$ cat config.mk
export PLATFORM = asap7
export DESIGN_NAME = axis_pkt_arb
export DESIGN_NICKNAME = d
export VERILOG_FILES = /design/src/rtl/wbcon_pkg.sv /design/src/rtl/axis_skid_buf.sv /design/src/rtl/axis_pkt_arb.sv
export SDC_FILE = /design/constraint.sdc
export NUM_CORES = 1
export LEC_CHECK = 0
export BUFFER_PORTS_ARGS = -buffer_cell BUFx2_ASAP7_75t_R
export CORE_UTILIZATION = 45
export CORNER = WC
export CTS_CLUSTER_SIZE = 20
export DETAILED_ROUTE_END_ITERATION = 10
export PLACE_DENSITY = 0.76
export SLEW_MARGIN = 20
export SYNTH_ARGS = -nofsm -noshare
export SYNTH_HDL_FRONTEND = slang
export SYNTH_SLANG_ARGS = --single-unit
$ cat constraint.sdc
# times in ps, capacitances in fF
create_clock -name i_clk -period 350 [get_ports i_clk]
set_clock_uncertainty 15 [all_clocks]
set_input_delay 52.5 -clock i_clk [delete_from_list [all_inputs] [get_ports i_clk]]
set_output_delay 52.5 -clock i_clk [all_outputs]
set_load 1 [all_outputs]
$ cat src/rtl/wbcon_pkg.sv
// Shared definitions for the packet arbiter: FSM encoding and stream width.
package wbcon_pkg;

  localparam logic STATE_IDLE    = 1'b0;
  localparam logic STATE_GRANTED = 1'b1;

  typedef enum logic {
    ST_IDLE    = STATE_IDLE,
    ST_GRANTED = STATE_GRANTED
  } arb_state_e;

  localparam int DATA_W = 8;

endpackage

$ cat src/rtl/axis_skid_buf.sv
// Two-entry skid buffer for a byte stream with last; every output is a flop,
// and the upstream ready depends only on the skid-entry occupancy.
module axis_skid_buf
  import wbcon_pkg::*;
(
  input  logic              i_clk,
  input  logic              i_rst_n,
  input  logic              i_s_tvalid,
  output logic              o_s_tready,
  input  logic [DATA_W-1:0] i_s_tdata,
  input  logic              i_s_tlast,
  output logic              o_m_tvalid,
  input  logic              i_m_tready,
  output logic [DATA_W-1:0] o_m_tdata,
  output logic              o_m_tlast
);

  logic              skid_valid;
  logic [DATA_W-1:0] skid_data;
  logic              skid_last;

  assign o_s_tready = ~skid_valid;

  always_ff @(posedge i_clk or negedge i_rst_n) begin
    if (!i_rst_n) begin
      o_m_tvalid <= 1'b0;
      o_m_tdata  <= '0;
      o_m_tlast  <= 1'b0;
      skid_valid <= 1'b0;
      skid_data  <= '0;
      skid_last  <= 1'b0;
    end else if (!o_m_tvalid || i_m_tready) begin
      // Output register is free this cycle: refill from skid first to keep order.
      if (skid_valid) begin
        o_m_tdata  <= skid_data;
        o_m_tlast  <= skid_last;
        skid_valid <= 1'b0;
      end else if (i_s_tvalid) begin
        o_m_tvalid <= 1'b1;
        o_m_tdata  <= i_s_tdata;
        o_m_tlast  <= i_s_tlast;
      end else begin
        o_m_tvalid <= 1'b0;
      end
    end else if (i_s_tvalid && !skid_valid) begin
      skid_valid <= 1'b1;
      skid_data  <= i_s_tdata;
      skid_last  <= i_s_tlast;
    end
  end

endmodule

$ cat src/rtl/axis_pkt_arb.sv
// Round-robin packet arbiter merging NUM_SRC byte streams into one, holding
// each grant until the source's tlast beat is accepted.
//
// state   | meaning
// IDLE    | no grant; pick next requester round-robin from last_grant+1
// GRANTED | one source owns the output until its tlast beat is accepted
module axis_pkt_arb
  import wbcon_pkg::*;
#(
  parameter int NUM_SRC = 2
) (
  input  logic                  i_clk,
  input  logic                  i_rst_n,
  input  logic [NUM_SRC-1:0]    i_s_axis_tvalid,
  output logic [NUM_SRC-1:0]    o_s_axis_tready,
  input  logic [8*NUM_SRC-1:0]  i_s_axis_tdata,
  input  logic [NUM_SRC-1:0]    i_s_axis_tlast,
  output logic                  o_m_axis_tvalid,
  input  logic                  i_m_axis_tready,
  output logic [7:0]            o_m_axis_tdata,
  output logic                  o_m_axis_tlast,
  output logic [NUM_SRC-1:0]    o_grant
);

  localparam int IDX_W = (NUM_SRC > 1) ? $clog2(NUM_SRC) : 1;

  arb_state_e        state;
  logic [IDX_W-1:0]  cur_idx;
  logic [IDX_W-1:0]  last_grant;
  logic [IDX_W-1:0]  pick_idx;
  logic              skid_ready;
  logic              sel_valid;
  logic              sel_last;
  logic [7:0]        sel_data;
  logic              accept;

  function automatic logic [IDX_W-1:0] rr_pick(input logic [NUM_SRC-1:0] req,
                                               input logic [IDX_W-1:0]   last);
    logic [IDX_W-1:0] pick;
    logic [IDX_W-1:0] cand;
    pick = last;
    // Walk from farthest to nearest so the closest requester after last wins.
    for (int i = NUM_SRC; i >= 1; i--) begin
      cand = IDX_W'((int'(last) + i) % NUM_SRC);
      if (req[cand]) pick = cand;
    end
    return pick;
  endfunction

  assign pick_idx = rr_pick(i_s_axis_tvalid, last_grant);

  always_comb begin
    sel_valid = 1'b0;
    sel_last  = 1'b0;
    sel_data  = '0;
    for (int k = 0; k < NUM_SRC; k++) begin
      if (cur_idx == IDX_W'(k)) begin
        sel_valid = i_s_axis_tvalid[k];
        sel_last  = i_s_axis_tlast[k];
        sel_data  = i_s_axis_tdata[8*k +: 8];
      end
    end
  end

  assign accept          = (state == ST_GRANTED) && skid_ready && sel_valid;
  assign o_s_axis_tready = o_grant & {NUM_SRC{skid_ready}};

  always_ff @(posedge i_clk or negedge i_rst_n) begin
    if (!i_rst_n) begin
      state      <= ST_IDLE;
      o_grant    <= '0;
      cur_idx    <= '0;
      last_grant <= IDX_W'(NUM_SRC - 1);
    end else begin
      case (state)
        ST_IDLE: begin
          if (|i_s_axis_tvalid) begin
            cur_idx <= pick_idx;
            o_grant <= NUM_SRC'(1) << pick_idx;
            state   <= ST_GRANTED;
          end
        end
        ST_GRANTED: begin
          if (accept && sel_last) begin
            last_grant <= cur_idx;
            o_grant    <= '0;
            state      <= ST_IDLE;
          end
        end
      endcase
    end
  end

  axis_skid_buf u_skid (
    .i_clk      (i_clk),
    .i_rst_n    (i_rst_n),
    .i_s_tvalid (accept),
    .o_s_tready (skid_ready),
    .i_s_tdata  (sel_data),
    .i_s_tlast  (sel_last),
    .o_m_tvalid (o_m_axis_tvalid),
    .i_m_tready (i_m_axis_tready),
    .o_m_tdata  (o_m_axis_tdata),
    .o_m_tlast  (o_m_axis_tlast)
  );

endmodule

* After elaboration in Yosys (flattened, before gate mapping)
Cells that the tools add are included.
** Storage, ports and cells
- Flip-flop bits (word level) :: 25
- Bits of input ports :: 23
- Output and inout bits :: 14
- Logic and storage cells :: 59
** Cells by class
- Add/subtract/negate cells :: 2
- Magnitude comparators :: 2
- Eq/ne operators :: 2
- Shift operators :: 1
- Muxes and demuxes :: 22
- Bitwise gates (word level) :: 4
- Reductions and logical operators :: 16
** Operators by type and width (number)
- 8-bit two-way mux :: 3
- 1-bit two-way mux :: 15
- 2-bit AND reduction :: 6
- 1-bit logical AND :: 4
- 1-bit by 2-bit < comparator with 1-bit output (second input constant) :: 2
- 2-bit two-way mux :: 2
- 2-bit case mux with 2 select lines :: 1
- 2-bit nonzero test :: 2
- 1-bit inverter :: 3
- 1-bit adder (second input constant) :: 2
- 2-bit bitwise AND :: 1
- 1-bit logical NOT :: 2
- 2-bit by 1-bit inequality test with 1-bit output (second input constant) :: 1
- 2-bit inequality test (second input constant) :: 1
- 1-bit case mux with 2 select lines :: 1
- 2-bit OR reduction :: 1
- 1-bit by 1-bit left shift with 2-bit output (first input constant) :: 1
- 1-bit logical OR :: 1

* Depth between registers and ports, before layout
Gate-level depths: netlist of run 1.
- Depth after elaboration :: 8
- Gate-level depth with buffers :: 6
- Mapped depth without buffers :: 4

* Cells and area by module
Synthesis of run 1 repeated with hierarchy kept, for this count alone.
** Unflattened totals
- Cell total of the unflattened synthesis :: 139
- Area total of the unflattened synthesis :: 20.033 um^2
** Modules (own cells, without submodules)
- axis_skid_buf :: instances 1, cells each 91, area an instance 14.128 um^2, sequential area each 7.582 um^2
- axis_pkt_arb :: instances 1, cells each 48, area an instance 5.905 um^2, sequential area each 1.895 um^2

* Least setup slack after synthesis of run 1
No wires, ideal clock.
- Path kind :: register to register
- Start :: register cur_idx
- End :: register u_skid.skid_data[0]
- Library setup time :: 34.1 ps
- Arrival :: 305.6 ps
- Data required time :: 300.9 ps
- Slack :: -4.7 ps
- Cell stages (with the launch flop) :: 6
- Path buffers :: 1
- Path through :: DFFASRHQNx1 INVx2 BUFx3 AO21x1 AND3x2 OA21x2
** Between the ends
- Longest elaborated chain between the ends :: 4
- Elaborated cells between the ends (all ways) :: 5
- Classes of those cells :: mux: 2; reduce/logical: 3
** RTL lines
- start: declaration :: line axis_pkt_arb.sv:28 : logic [IDX_W-1:0] cur_idx;
- start signal: assignment :: line axis_pkt_arb.sv:78 : cur_idx <= pick_idx;
- 1-bit two-way mux :: line axis_pkt_arb.sv:57 : if (cur_idx == IDX_W'(k)) begin
- 1-bit logical AND :: line axis_pkt_arb.sv:65 : assign accept = (state == ST_GRANTED) && skid_ready && sel_valid;
- 1-bit logical AND :: line axis_skid_buf.sv:45 : end else if (i_s_tvalid && !skid_valid) begin
- 2-bit AND reduction (no line)
- end signal: assignment :: line axis_skid_buf.sv:47 : skid_data <= i_s_tdata;
- end: declaration :: line axis_skid_buf.sv:19 : logic [DATA_W-1:0] skid_data;
Parallel ways exist; a longest one is shown, timed or not.
A chain may end at the register's enable or synchronous reset.

* Final worst setup path of run 1
- Start :: register cur_idx
- End :: register u_skid.o_m_tdata[0]
** Between the ends
- Longest elaborated chain between the ends :: 4
- Elaborated cells between the ends (all ways) :: 7
- Classes of those cells :: mux: 4; reduce/logical: 3
** RTL lines
- 1-bit two-way mux :: line axis_pkt_arb.sv:57
- 1-bit logical AND :: line axis_pkt_arb.sv:65
- 2-bit nonzero test (no line)
- 2-bit AND reduction (no line)
- end signal: assignment :: line axis_skid_buf.sv:35 : o_m_tdata <= skid_data;
- end signal: assignment :: line axis_skid_buf.sv:40 : o_m_tdata <= i_s_tdata;
- end: declaration :: line axis_skid_buf.sv:14 : output logic [DATA_W-1:0] o_m_tdata,
Parallel ways exist; a longest one is shown, timed or not. The select of a mux whose other input is x is not followed.

==> results.py, run 1 <==
metrics = {
    "global_routing": {
        "grtUsageTotal_pct": 7.28,
        "grt_pass1_wl_um": 702,
        "grt_pass1_vias": 1540,
        "grt_overflow": 0,
        "grt_max_degree": 26,
    },
    "power_and_ir_drop": {
        "seqPwrFrac_pct": 32.8,
        "clkPwrFrac_pct": 8.9,
        "ir_drop_uv": 3000,
        "combinationalPowerShare_pct": 58.3,
        "power_density_nw_per_um2": 14700,
        "p_int_mw": 0.262,
        "finalPower_mw": 0.404,
        "power_leakage_nw": 266,
        "p_switching_mw": 0.141,
        "switching_share_pct": 35.0,
    },
    "synth": {
        "synth_top_area_share_pct": 47.9,
        "syn_avg_cell_area_um2": 0.143,
        "synth.distinct_cells": 27,
        "syn_inst": 138,
        "yosys.area.top_type": "DFFASRHQNx1",
        "ys_top_cells_by_area": "DFFASRHQNx1 48%, OA222x2 7.1%, AND2x2 6.2%",
        "synth-adder-area-share_pct": 0,
        "yosys.area_share.simple_pct": 19.5,
        "synth-xor-area-share_pct": 0,
        "synth_compound_area_share_pct": 23.7,
        "ys.flop_type": "DFFASRHQNx1",
        "synth_comb_area_leader": "compound AO/OA/AOI/OAI gates",
        "synth_area_um2": 19.8,
        "ys_seq_elements": 25,
        "ys_warn_count": 1,
        "synthArstFlopShare_pct": 100,
        "netlist_top_cells_count": "25 x DFFASRHQNx1, 25 x INVx1, 14 x AND2x2",
        "yosysSeqAreaShare_pct": 47.9,
    },
    "setup_path": {
        "start_kind": "flop",
        "r2r-start": "cur_idx",
        "required_ps": 383,
        "crit_arrival_ps": 396,
        "regToRegSetupSlack_ps": -13,
        "reg2reg_to": "u_skid.o_m_tdata[0]",
        "crit_type": "reg2reg",
        "end_kind": "flop",
        "critPathMaxFanout": 8,
        "ff2ff_path_depth": 4,
    },
    "detailed_routing": {
        "viasPerCell": 5.97,
        "remaining_drc_errors": 0,
        "dr_wl_m3_um": 211,
        "routed-wl-m4_um": 48,
        "vias": 1611,
        "dr.pass1.iters": 2,
        "wl_um": 427,
        "postRouteAntennaNets": 0,
        "routedWlPerCell_um": 1.58,
        "drtIter0Drc": 22,
        "wl_m2_um": 153,
    },
    "layout": {
        "postLayoutCoreUtil_pct": 64.3,
        "syn_to_final_growth_pct": 38.7,
        "final_layout_size_suffix_gt1_share_pct": 47.7,
        "n_antenna_cell": 0,
        "stdcell_count": 270,
        "design_area_um2": 27.4,
        "num-nets-final": 246,
        "fill_cells": 238,
    },
    "placement": {
        "dpl_cell_area_um2": 25.4,
        "portBuffers": 36,
        "dpl.cell_count": 254,
        "place_congestion": 0.517,
        "dp.final_hpwl_um": 325,
    },
    "clock_tree": {
        "insertion_delay_ps": 74,
        "h-tree-depth": 1,
        "cts.sinks": 25,
        "cts_tree": "built",
        "numCtsBuffers": 3,
        "clk_pin_slew_ps": 67,
        "root_buffer": "BUFx2",
        "clock_path_buffers": 2,
    },
    "run_status": {
        "violations": "setup timing",
        "status": "finished, violations left",
    },
    "sta": {
        "relSlewSlack_pct": 47.3,
        "setup_viol": 15,
        "rsz0062_at_grt": "yes",
        "hold_violations": 0,
        "worstMarginPinSlew_ps": 169,
        "fin_setup_tns_ps": -94.2,
        "finalMaxSlewViolations": 0,
        "period_minus_slack_ps": 363,
        "fmax_mhz": 2760,
        "setup_slack_ps": -12.7,
        "min_period_over_period_pct": 104,
    },
    "floorplan": {
        "core_area_um2": 42.7,
        "rows": 24,
        "start_util_pct": 46.3,
        "die_y_um": 8.63,
        "die-area_um2": 74.5,
        "die_w_um": 8.63,
        "io_pins": 37,
    },
    "run": {
        "drv_cap": 0,
    },
    "hold_path": {
        "hp-class": "in2async",
    },
}
## state kept, by name, summed over array words and instances (netlist names)
name and cells:
u_skid.skid_data 8, cur_idx 1, last_grant 1, o_grant 2, u_skid.o_m_tvalid 1, u_skid.skid_last 1, u_skid.o_m_tdata 8, u_skid.skid_valid 1
u_skid.o_m_tlast 1, state 1
## kinds of logic after synthesis
| logic type | count (synthesis) |
|---|---|
| buf+inv | 32 |
| other cells | 1 |
| compound gates | 40 |
| flops | 25 |
| simple gates | 40 |
## how the worst max path moves through the flow
stage / start / endpoint / cells after the start
2_1_floorplan: cur_idx / o_grant[1] / 6
3_5_place_dp: cur_idx / o_grant[1] / 5
4_1_cts: cur_idx / u_skid.o_m_tdata[0] / 4
3_3_place_gp: cur_idx / o_grant[1] / 5
6_report: cur_idx / u_skid.o_m_tdata[0] / 4
5_1_grt: cur_idx / u_skid.o_m_tdata[0] / 5
## placed cells by master (no fill, tap or decap), types with 3 or more instances in the layout
| cell type | netlist | routed |
|---|---|---|
| AOI21x1 | 6 | 6 |
| NAND2x1 | 4 | 3 |
| AO21x1 | 13 | 12 |
| OA21x2 | 9 | 9 |
| INVx1 | 25 | 25 |
| OA222x2 | 8 | 8 |
| BUFx6f | 1 | 6 |
| BUFx2 | 1 | 52 |
| OR4x1 | 9 | 9 |
| BUFx3 | 4 | 7 |
| NAND2x2 | 2 | 3 |
| AND2x4 | 1 | 3 |
| DFFASRHQNx1 | 25 | 25 |
| TIEHIx1 | 1 | 25 |
| AND2x2 | 14 | 12 |
## power groups by stage
stage                     combinational [mW]  clock (mW)  sequential [mW]
final                                  0.235      0.0360            0.132
after global routing                   0.248      0.0374            0.134
after CTS                              0.227      0.0361            0.132
after detailed placement               0.209           0            0.135
after global placement                 0.206           0            0.134
after floorplan                        0.161           0            0.133
## per-stage QoR
stage,hold WS (ps),setup WS [ps]
global route,2.65,-26.1
floorplan,-5.34,1.18
CTS,1.65,-14.5
detailed placement,71.6,-12.4
finish,0.800,-12.7
global placement,70.0,-3.88
## cell type report
class | instances | area (um2) | area share (%)
Tie cell | 25 | 1.09 | 3.99
Inverter | 26 | 1.15 | 4.20
Multi-Input combinational cell | 80 | 8.84 | 32.2
Clock buffer | 4 | 0.423 | 1.54
Timing Repair Buffer | 62 | 5.06 | 18.4
Sequential cell | 25 | 9.48 | 34.5
Tap cell | 48 | 1.40 | 5.10
## critical path, stage by stage, from the launching register on
cell	delay, ps
DFFASRHQNx1	124
AND2x2	50
AOI21x1	26
OR4x1	58
OA222x2	62
## repair_timing
action,CTS,global route
pin swaps,8,11
endpoints found under the setup margin,24,27
gates resized for setup,9,6
endpoints found under the hold margin,25,0
hold buffers,2,0
setup buffers,8,3
## layer usage
| metal | up-vias | global-route usage [%] | share of wire [%] |
|---|---|---|---|
| M2 | 844 | 15.9 | 36 |
| M7 | - | 0 | 0 |
| M1 | 619 | - | - |
| M5 | 0 | 2.45 | 3.0 |
| M4 | 20 | 2.12 | 11 |
| M3 | 128 | 14.9 | 49 |
| M6 | 0 | 0 | 0 |
(Power assumes the default switching activity.)
==> run 2, diff against run 1 <==
--- a/config.mk
+++ b/config.mk
@@ -5,12 +5,15 @@
 export SDC_FILE = /design/constraint.sdc
 export NUM_CORES = 1
 export LEC_CHECK = 0
+export ABC_AREA = 1
 export BUFFER_PORTS_ARGS = -buffer_cell BUFx2_ASAP7_75t_R
-export CORE_UTILIZATION = 45
+export CELL_PAD_IN_SITES_DETAIL_PLACEMENT = 0
+export CELL_PAD_IN_SITES_GLOBAL_PLACEMENT = 1
+export CORE_UTILIZATION = 39
 export CORNER = WC
 export CTS_CLUSTER_SIZE = 20
 export DETAILED_ROUTE_END_ITERATION = 10
-export PLACE_DENSITY = 0.76
+export PLACE_DENSITY = 0.82
 export SLEW_MARGIN = 20
 export SYNTH_ARGS = -nofsm -noshare
 export SYNTH_HDL_FRONTEND = slang
--- a/constraint.sdc
+++ b/constraint.sdc
@@ -3,4 +3,4 @@
 set_clock_uncertainty 15 [all_clocks]
 set_input_delay 52.5 -clock i_clk [delete_from_list [all_inputs] [get_ports i_clk]]
 set_output_delay 52.5 -clock i_clk [all_outputs]
-set_load 1 [all_outputs]
+set_load 0.5 [all_outputs]
==> run 2 against run 1 <==
Net effect: cell count rose by 21%; sequential cell count did not move; the run still ends with setup timing unresolved; highest routed layer unchanged; area after synthesis rose by 17%; non-clock buffer count rose by 9; global-route usage fell by 1.3 points; register-to-register slack improved by 2 ps; clock power rose by 4%; sequential power fell by 5%; core utilization fell by 8.8 points; fmax rose by 0.53%; largest cell class is now multi-input gates.
==> results.py, run 2 <==
metrics = {
    "run_status": {
        "violations": "setup timing",
        "status": "finished, violations left",
    },
    "setup_path": {
        "end_kind": "flop",
        "required_ps": 387,
        "ff2ff_path_depth": 7,
        "critPathMaxFanout": 7,
        "start_kind": "flop",
        "crit_arrival_ps": 397,
        "crit_type": "reg2reg",
    },
    "synth": {
        "ys_top_cells_by_area": "DFFASRHQNx1 41%, OAI21x1 22%, NAND2x1 11%",
        "synth_area_um2": 23.1,
        "netlist_top_cells_count": "43 x OAI21x1, 35 x INVx1, 30 x NAND2x1",
        "synth_top_area_share_pct": 41.1,
        "yosys.area.top_type": "DFFASRHQNx1",
        "syn_avg_cell_area_um2": 0.130,
        "yosysMostFrequentCell": "OAI21x1",
        "ys_warn_count": 1,
        "ys.flop_type": "DFFASRHQNx1",
        "synthArstFlopShare_pct": 100,
        "synth.distinct_cells": 17,
        "syn_inst": 178,
        "yosysSeqAreaShare_pct": 41.1,
        "ys_seq_elements": 25,
    },
    "detailed_routing": {
        "wl_um": 425,
        "postRouteAntennaNets": 0,
        "routedWlPerCell_um": 1.30,
        "vias": 1749,
        "remaining_drc_errors": 0,
        "dr_wl_m3_um": 199,
        "dr.pass1.iters": 2,
        "wl_m2_um": 173,
        "routed-wl-m4_um": 36,
        "viasPerCell": 5.35,
        "drtIter0Drc": 22,
    },
    "power_and_ir_drop": {
        "power_density_nw_per_um2": 14200,
        "ir_drop_uv": 3960,
        "power_leakage_nw": 294,
    },
    "sta": {
        "setup_slack_ps": -10.8,
        "fin_setup_tns_ps": -115,
        "min_period_over_period_pct": 103,
        "worstMarginPinSlew_ps": 171,
        "setup_viol": 23,
        "period_minus_slack_ps": 361,
        "relSlewSlack_pct": 46.5,
        "finalMaxSlewViolations": 0,
        "hold_violations": 0,
        "rsz0062_at_grt": "yes",
        "fmax_mhz": 2770,
        "hold-worst-slack_ps": 0.603,
    },
    "layout": {
        "num-nets-final": 295,
        "top_regs": "u_skid.o_m_tdata: 8 flops, u_skid.skid_data: 8 flops, o_grant: 2 flops",
        "fill_cells": 350,
        "design_area_um2": 31.9,
        "mostFrequentLayoutCells": "61 x BUFx2, 43 x OAI21x1, 34 x INVx1, 25 x DFFASRHQNx1, 25 x TIEHIx1",
        "postLayoutCoreUtil_pct": 55.5,
        "final_layout_size_suffix_gt1_share_pct": 33.2,
        "stdcell_count": 327,
        "syn_to_final_growth_pct": 38.4,
        "layout_commonest_cell": "BUFx2",
        "n_antenna_cell": 0,
    },
    "global_routing": {
        "grtUsageTotal_pct": 5.94,
        "grt_max_degree": 26,
        "grt_pass1_wl_um": 748,
        "grt_pass1_vias": 1687,
        "grt_overflow": 0,
    },
    "clock_tree": {
        "cts_tree": "built",
        "insertion_delay_ps": 75,
        "numCtsBuffers": 3,
        "cts.sinks": 25,
        "h-tree-depth": 1,
        "clock_path_buffers": 2,
        "clk_pin_slew_ps": 70,
        "root_buffer": "BUFx2",
    },
    "placement": {
        "portBuffers": 36,
        "dpl_cell_area_um2": 29.8,
        "dpl.cell_count": 310,
        "dp.final_hpwl_um": 324,
        "place_congestion": 0.487,
    },
    "floorplan": {
        "start_util_pct": 40.1,
        "core_area_um2": 57.6,
        "die-area_um2": 93.9,
        "die_y_um": 9.69,
        "io_pins": 37,
        "rows": 28,
        "die_w_um": 9.69,
    },
    "run": {
        "drv_cap": 0,
    },
    "hold_path": {
        "hp-class": "in2async",
    },
}
==> run 2: cell types whose count changed after synthesis, moves of 8 or more <==
cell,previous run,this run
AND2x2,14,1
AO21x1,13,1
INVx1,25,35
NAND2x1,4,30
NOR2x1,2,15
OA21x2,9,0
OA222x2,8,0
OAI21x1,1,43
OR4x1,9,0
==> run 2: metal layers <==
| metal | GRT usage, % | vias up | share of wire (%) |
|---|---|---|---|
| M1 | - | 713 | - |
| M2 | 14.5 | 922 | 41 |
| M3 | 10.9 | 96 | 47 |
| M4 | 1.69 | 18 | 8.5 |
| M5 | 2.07 | 0 | 3.5 |
| M6 | 0 | 0 | 0 |
| M7 | 0 | - | 0 |
==> run 2: through the flow <==
step           setup slack, ps  total power, mW
2_1_floorplan            -7.35            0.319
3_3_place_gp              3.03            0.387
3_5_place_dp            -0.926            0.391
4_1_cts                  -10.6            0.443
5_1_grt                  -20.0            0.476
6_report                 -10.8            0.455
==> run 2: area by class of cell <==
class / count / area [um2] / area share, %
multi-input cells: 109 / 11.9 / 37.2
flip-flops and latches: 25 / 9.48 / 29.7
repair buffers: 71 / 5.77 / 18.1
inverters: 37 / 1.66 / 5.20
well taps: 56 / 1.63 / 5.11
tie cells: 25 / 1.09 / 3.42
clock buffers: 4 / 0.423 / 1.32
==> run 2: logic make-up after synthesis <==
family	after synthesis	share of synthesized area, %
simple gates	49	18.9
flops	25	41.1
other cells	1	0.190
buf+inv	44	9.67
compound gates	59	30.2
==> run 2: what timing repair did <==
item | CTS | global route
setup endpoints to repair | 20 | 23
resized for setup | 9 | 8
endpoints found under the hold margin | 27 | 0
pin swaps | 3 | 5
gates cloned | 2 | 1
setup buffers | 6 | 1
hold buffers | 3 | 0
==> run 2: path summary, 6_finish.rpt <==
check | slack, ps | to | from
max | -11 | u_skid.o_m_tdata[2] | cur_idx
min reg2reg | 69 | last_grant | last_grant
min | 0.6 | u_skid.o_m_tdata[5] | i_rst_n
max reg2reg | -11 | u_skid.o_m_tdata[2] | cur_idx
min in group i_clk | 8 | u_skid.skid_data[2] | i_s_axis_tdata[10]
max in group asynchronous | 234 | last_grant | i_rst_n
==> run 2: worst max-delay path, stage by stage (launching register included) <==
cell and delay, ps:
DFFASRHQNx1 108, BUFx3 44, NOR2x1 21, OAI21x1 36, AOI21x1 34, BUFx6f 42
NAND2x1 18, NAND2x1 18
==> run 2: report_power, final <==
part | leakage, nW | internal (mW) | switching (mW) | total [mW]
registers | 58.3 | 0.111 | 0.0131 | 0.125
logic | 229 | 0.128 | 0.164 | 0.293
clock network | 7.07 | 0.0164 | 0.0211 | 0.0375
total | 294 | 0.256 | 0.199 | 0.455
==> run 3, diff against run 2 <==
--- a/config.mk
+++ b/config.mk
@@ -5,15 +5,15 @@
 export SDC_FILE = /design/constraint.sdc
 export NUM_CORES = 1
 export LEC_CHECK = 0
-export ABC_AREA = 1
 export BUFFER_PORTS_ARGS = -buffer_cell BUFx2_ASAP7_75t_R
 export CELL_PAD_IN_SITES_DETAIL_PLACEMENT = 0
 export CELL_PAD_IN_SITES_GLOBAL_PLACEMENT = 1
-export CORE_UTILIZATION = 39
+export CORE_UTILIZATION = 38
 export CORNER = WC
+export CTS_BUF_LIST = BUFx16f_ASAP7_75t_R
 export CTS_CLUSTER_SIZE = 20
 export DETAILED_ROUTE_END_ITERATION = 10
-export PLACE_DENSITY = 0.82
+export PLACE_DENSITY = 0.8
 export SLEW_MARGIN = 20
 export SYNTH_ARGS = -nofsm -noshare
 export SYNTH_HDL_FRONTEND = slang
==> run 3 against run 2 <==
Net effect: the flow still finishes with violations (setup timing); register-to-register slack gained 5 ps; setup slack better by 5.3 ps; combinational power is 28% lower; critical path depth fell by 2; sequential power up 6%; core utilization shrank 2.0 points; clock power rose by 88%; wire length shrank 3.3%; cell area is 16% lower; fmax increased by 1.5%; cell count down 19%; critical endpoint is now u_skid.o_m_tdata[6]; largest power group unchanged.
==> results.py, run 3 (synthesis gave the netlist of run 1 again) <==
metrics = {
    "sta": {
        "hold_violations": 0,
        "period_minus_slack_ps": 355,
        "relSlewSlack_pct": 58.5,
        "min_period_over_period_pct": 102,
        "setup_viol": 8,
        "setup_slack_ps": -5.48,
        "rsz0062_at_grt": "yes",
        "worstMarginPinSlew_ps": 133,
        "fmax_mhz": 2810,
        "finalMaxSlewViolations": 0,
    },
    "placement": {
        "dpl_cell_area_um2": 25.9,
        "dp.final_hpwl_um": 333,
        "place_congestion": 0.508,
        "dp_worst_setup_slack_ps": -7.04,
        "dpl.cell_count": 261,
        "portBuffers": 36,
    },
    "clock_tree": {
        "cts_tree": "built",
        "postCtsHoldBufs": 0,
        "clk_pin_slew_ps": 16,
        "numCtsBuffers": 3,
        "root_buffer": "BUFx16f",
        "cts.sinks": 25,
        "insertion_delay_ps": 51,
        "clock_path_buffers": 2,
        "h-tree-depth": 1,
    },
    "setup_path": {
        "cp-startpoint": "cur_idx",
        "r2r-start": "cur_idx",
        "critPathMaxFanout": 8,
        "crit_arrival_ps": 362,
        "end_kind": "flop",
        "start_kind": "flop",
        "required_ps": 356,
        "ff2ff_path_depth": 5,
        "crit_type": "reg2reg",
    },
    "layout": {
        "top_regs": "u_skid.o_m_tdata: 8 flops, u_skid.skid_data: 8 flops, o_grant: 2 flops",
        "n_antenna_cell": 0,
        "fill_cells": 272,
        "num-nets-final": 237,
        "stdcell_count": 265,
        "layout_commonest_cell": "BUFx2",
        "design_area_um2": 27.0,
        "syn_to_final_growth_pct": 36.3,
        "final_layout_size_suffix_gt1_share_pct": 45.1,
        "mostFrequentLayoutCells": "49 x BUFx2, 25 x INVx1, 25 x DFFASRHQNx1, 25 x TIEHIx1, 14 x AND2x2",
    },
    "floorplan": {
        "die_w_um": 9.22,
        "core_area_um2": 50.4,
        "rows": 26,
        "die_y_um": 9.22,
        "die-area_um2": 84.9,
        "io_pins": 37,
        "start_util_pct": 39.2,
    },
    "run_status": {
        "violations": "setup timing",
        "status": "finished, violations left",
    },
    "detailed_routing": {
        "wl_um": 411,
        "remaining_drc_errors": 0,
        "viasPerCell": 5.90,
        "vias": 1563,
        "postRouteAntennaNets": 0,
        "drtIter0Drc": 27,
        "dr.pass1.iters": 2,
        "routedWlPerCell_um": 1.55,
    },
    "power_and_ir_drop": {
        "combinationalPowerShare_pct": 50.8,
        "power_leakage_nw": 253,
        "seqPwrFrac_pct": 32.1,
        "power_density_nw_per_um2": 15400,
        "p_int_mw": 0.279,
        "finalPower_mw": 0.414,
        "clkPwrFrac_pct": 17.0,
        "switching_share_pct": 32.7,
        "p_switching_mw": 0.135,
        "ir_drop_uv": 3610,
    },
    "hold_path": {
        "hp-class": "in2async",
    },
    "global_routing": {
        "grt_overflow": 0,
        "grt_max_degree": 21,
        "grt_pass1_vias": 1459,
        "grt_pass1_wl_um": 664,
        "grtUsageTotal_pct": 6.13,
    },
    "run": {
        "drv_cap": 0,
    },
}
-- run 3: area by class of cell --
cell class,instances,area (um2),share of cell area (%)
inverters,26,1.15,4.27
clock inverters,1,0.0583,0.216
flip-flops and latches,25,9.48,35.2
repair buffers,53,4.04,15.0
well taps,52,1.52,5.62
multi-input cells,80,8.66,32.1
tie cells,25,1.09,4.06
clock buffers,3,0.962,3.57
-- run 3: path summary, 6_finish.rpt --
| check | slack, ps | end |
|---|---|---|
| max | -5 | u_skid.o_m_tdata[6] |
| min | 5 | u_skid.o_m_tdata[1] |
| max reg2reg | -5 | u_skid.o_m_tdata[6] |
| min reg2reg | 70 | last_grant |
| max in group asynchronous | 216 | u_skid.o_m_tdata[5] |
| min in group i_clk | 26 | u_skid.o_m_tvalid |
-- run 3: repair_timing --
| action | in CTS | in global routing |
|---|---|---|
| endpoints found under the hold margin | 0 | 0 |
| setup endpoints to repair | 9 | 22 |
| setup buffers | 0 | 0 |
| pin swaps | 2 | 3 |
| gates resized for setup | 1 | 1 |
-- run 3: critical path: stages (launching register included) --
cell and delay, ps:
DFFASRHQNx1 100, AND2x2 42, AOI21x1 19, BUFx3 37, OAI21x1 49, OA222x2 63
-- run 3: power by group through the flow --
| stage | Combinational, mW | Sequential, mW | Clock, mW |
|---|---|---|---|
| after detailed placement | 0.210 | 0.134 | 0 |
| after global routing | 0.222 | 0.135 | 0.0726 |
| after floorplan | 0.157 | 0.133 | 0 |
| after CTS | 0.211 | 0.133 | 0.0709 |
| after global placement | 0.208 | 0.134 | 0 |
| final | 0.210 | 0.133 | 0.0705 |
-- run 3: layer usage --
| metal | GRT usage, % | wire (um) | up-vias |
|---|---|---|---|
| M3 | 11.3 | 187 | 105 |
| M5 | 2.43 | 19 | 2 |
| M2 | 14.1 | 156 | 831 |
| M1 | - | - | 601 |
| M6 | 0 | 0 | 0 |
| M4 | 2.28 | 47 | 24 |
| M7 | 0 | 0 | - |
-- run 3: stage by stage --
stage          hold slack, ps  utilization, %  TNS (ps)
2_1_floorplan           -5.34               -         0
3_3_place_gp             66.1            51.4     -3.53
3_5_place_dp             66.2            51.4     -53.3
4_1_cts                  8.83            53.4     -42.2
5_1_grt                  11.6            53.5      -221
6_report                 5.05            53.5     -38.0
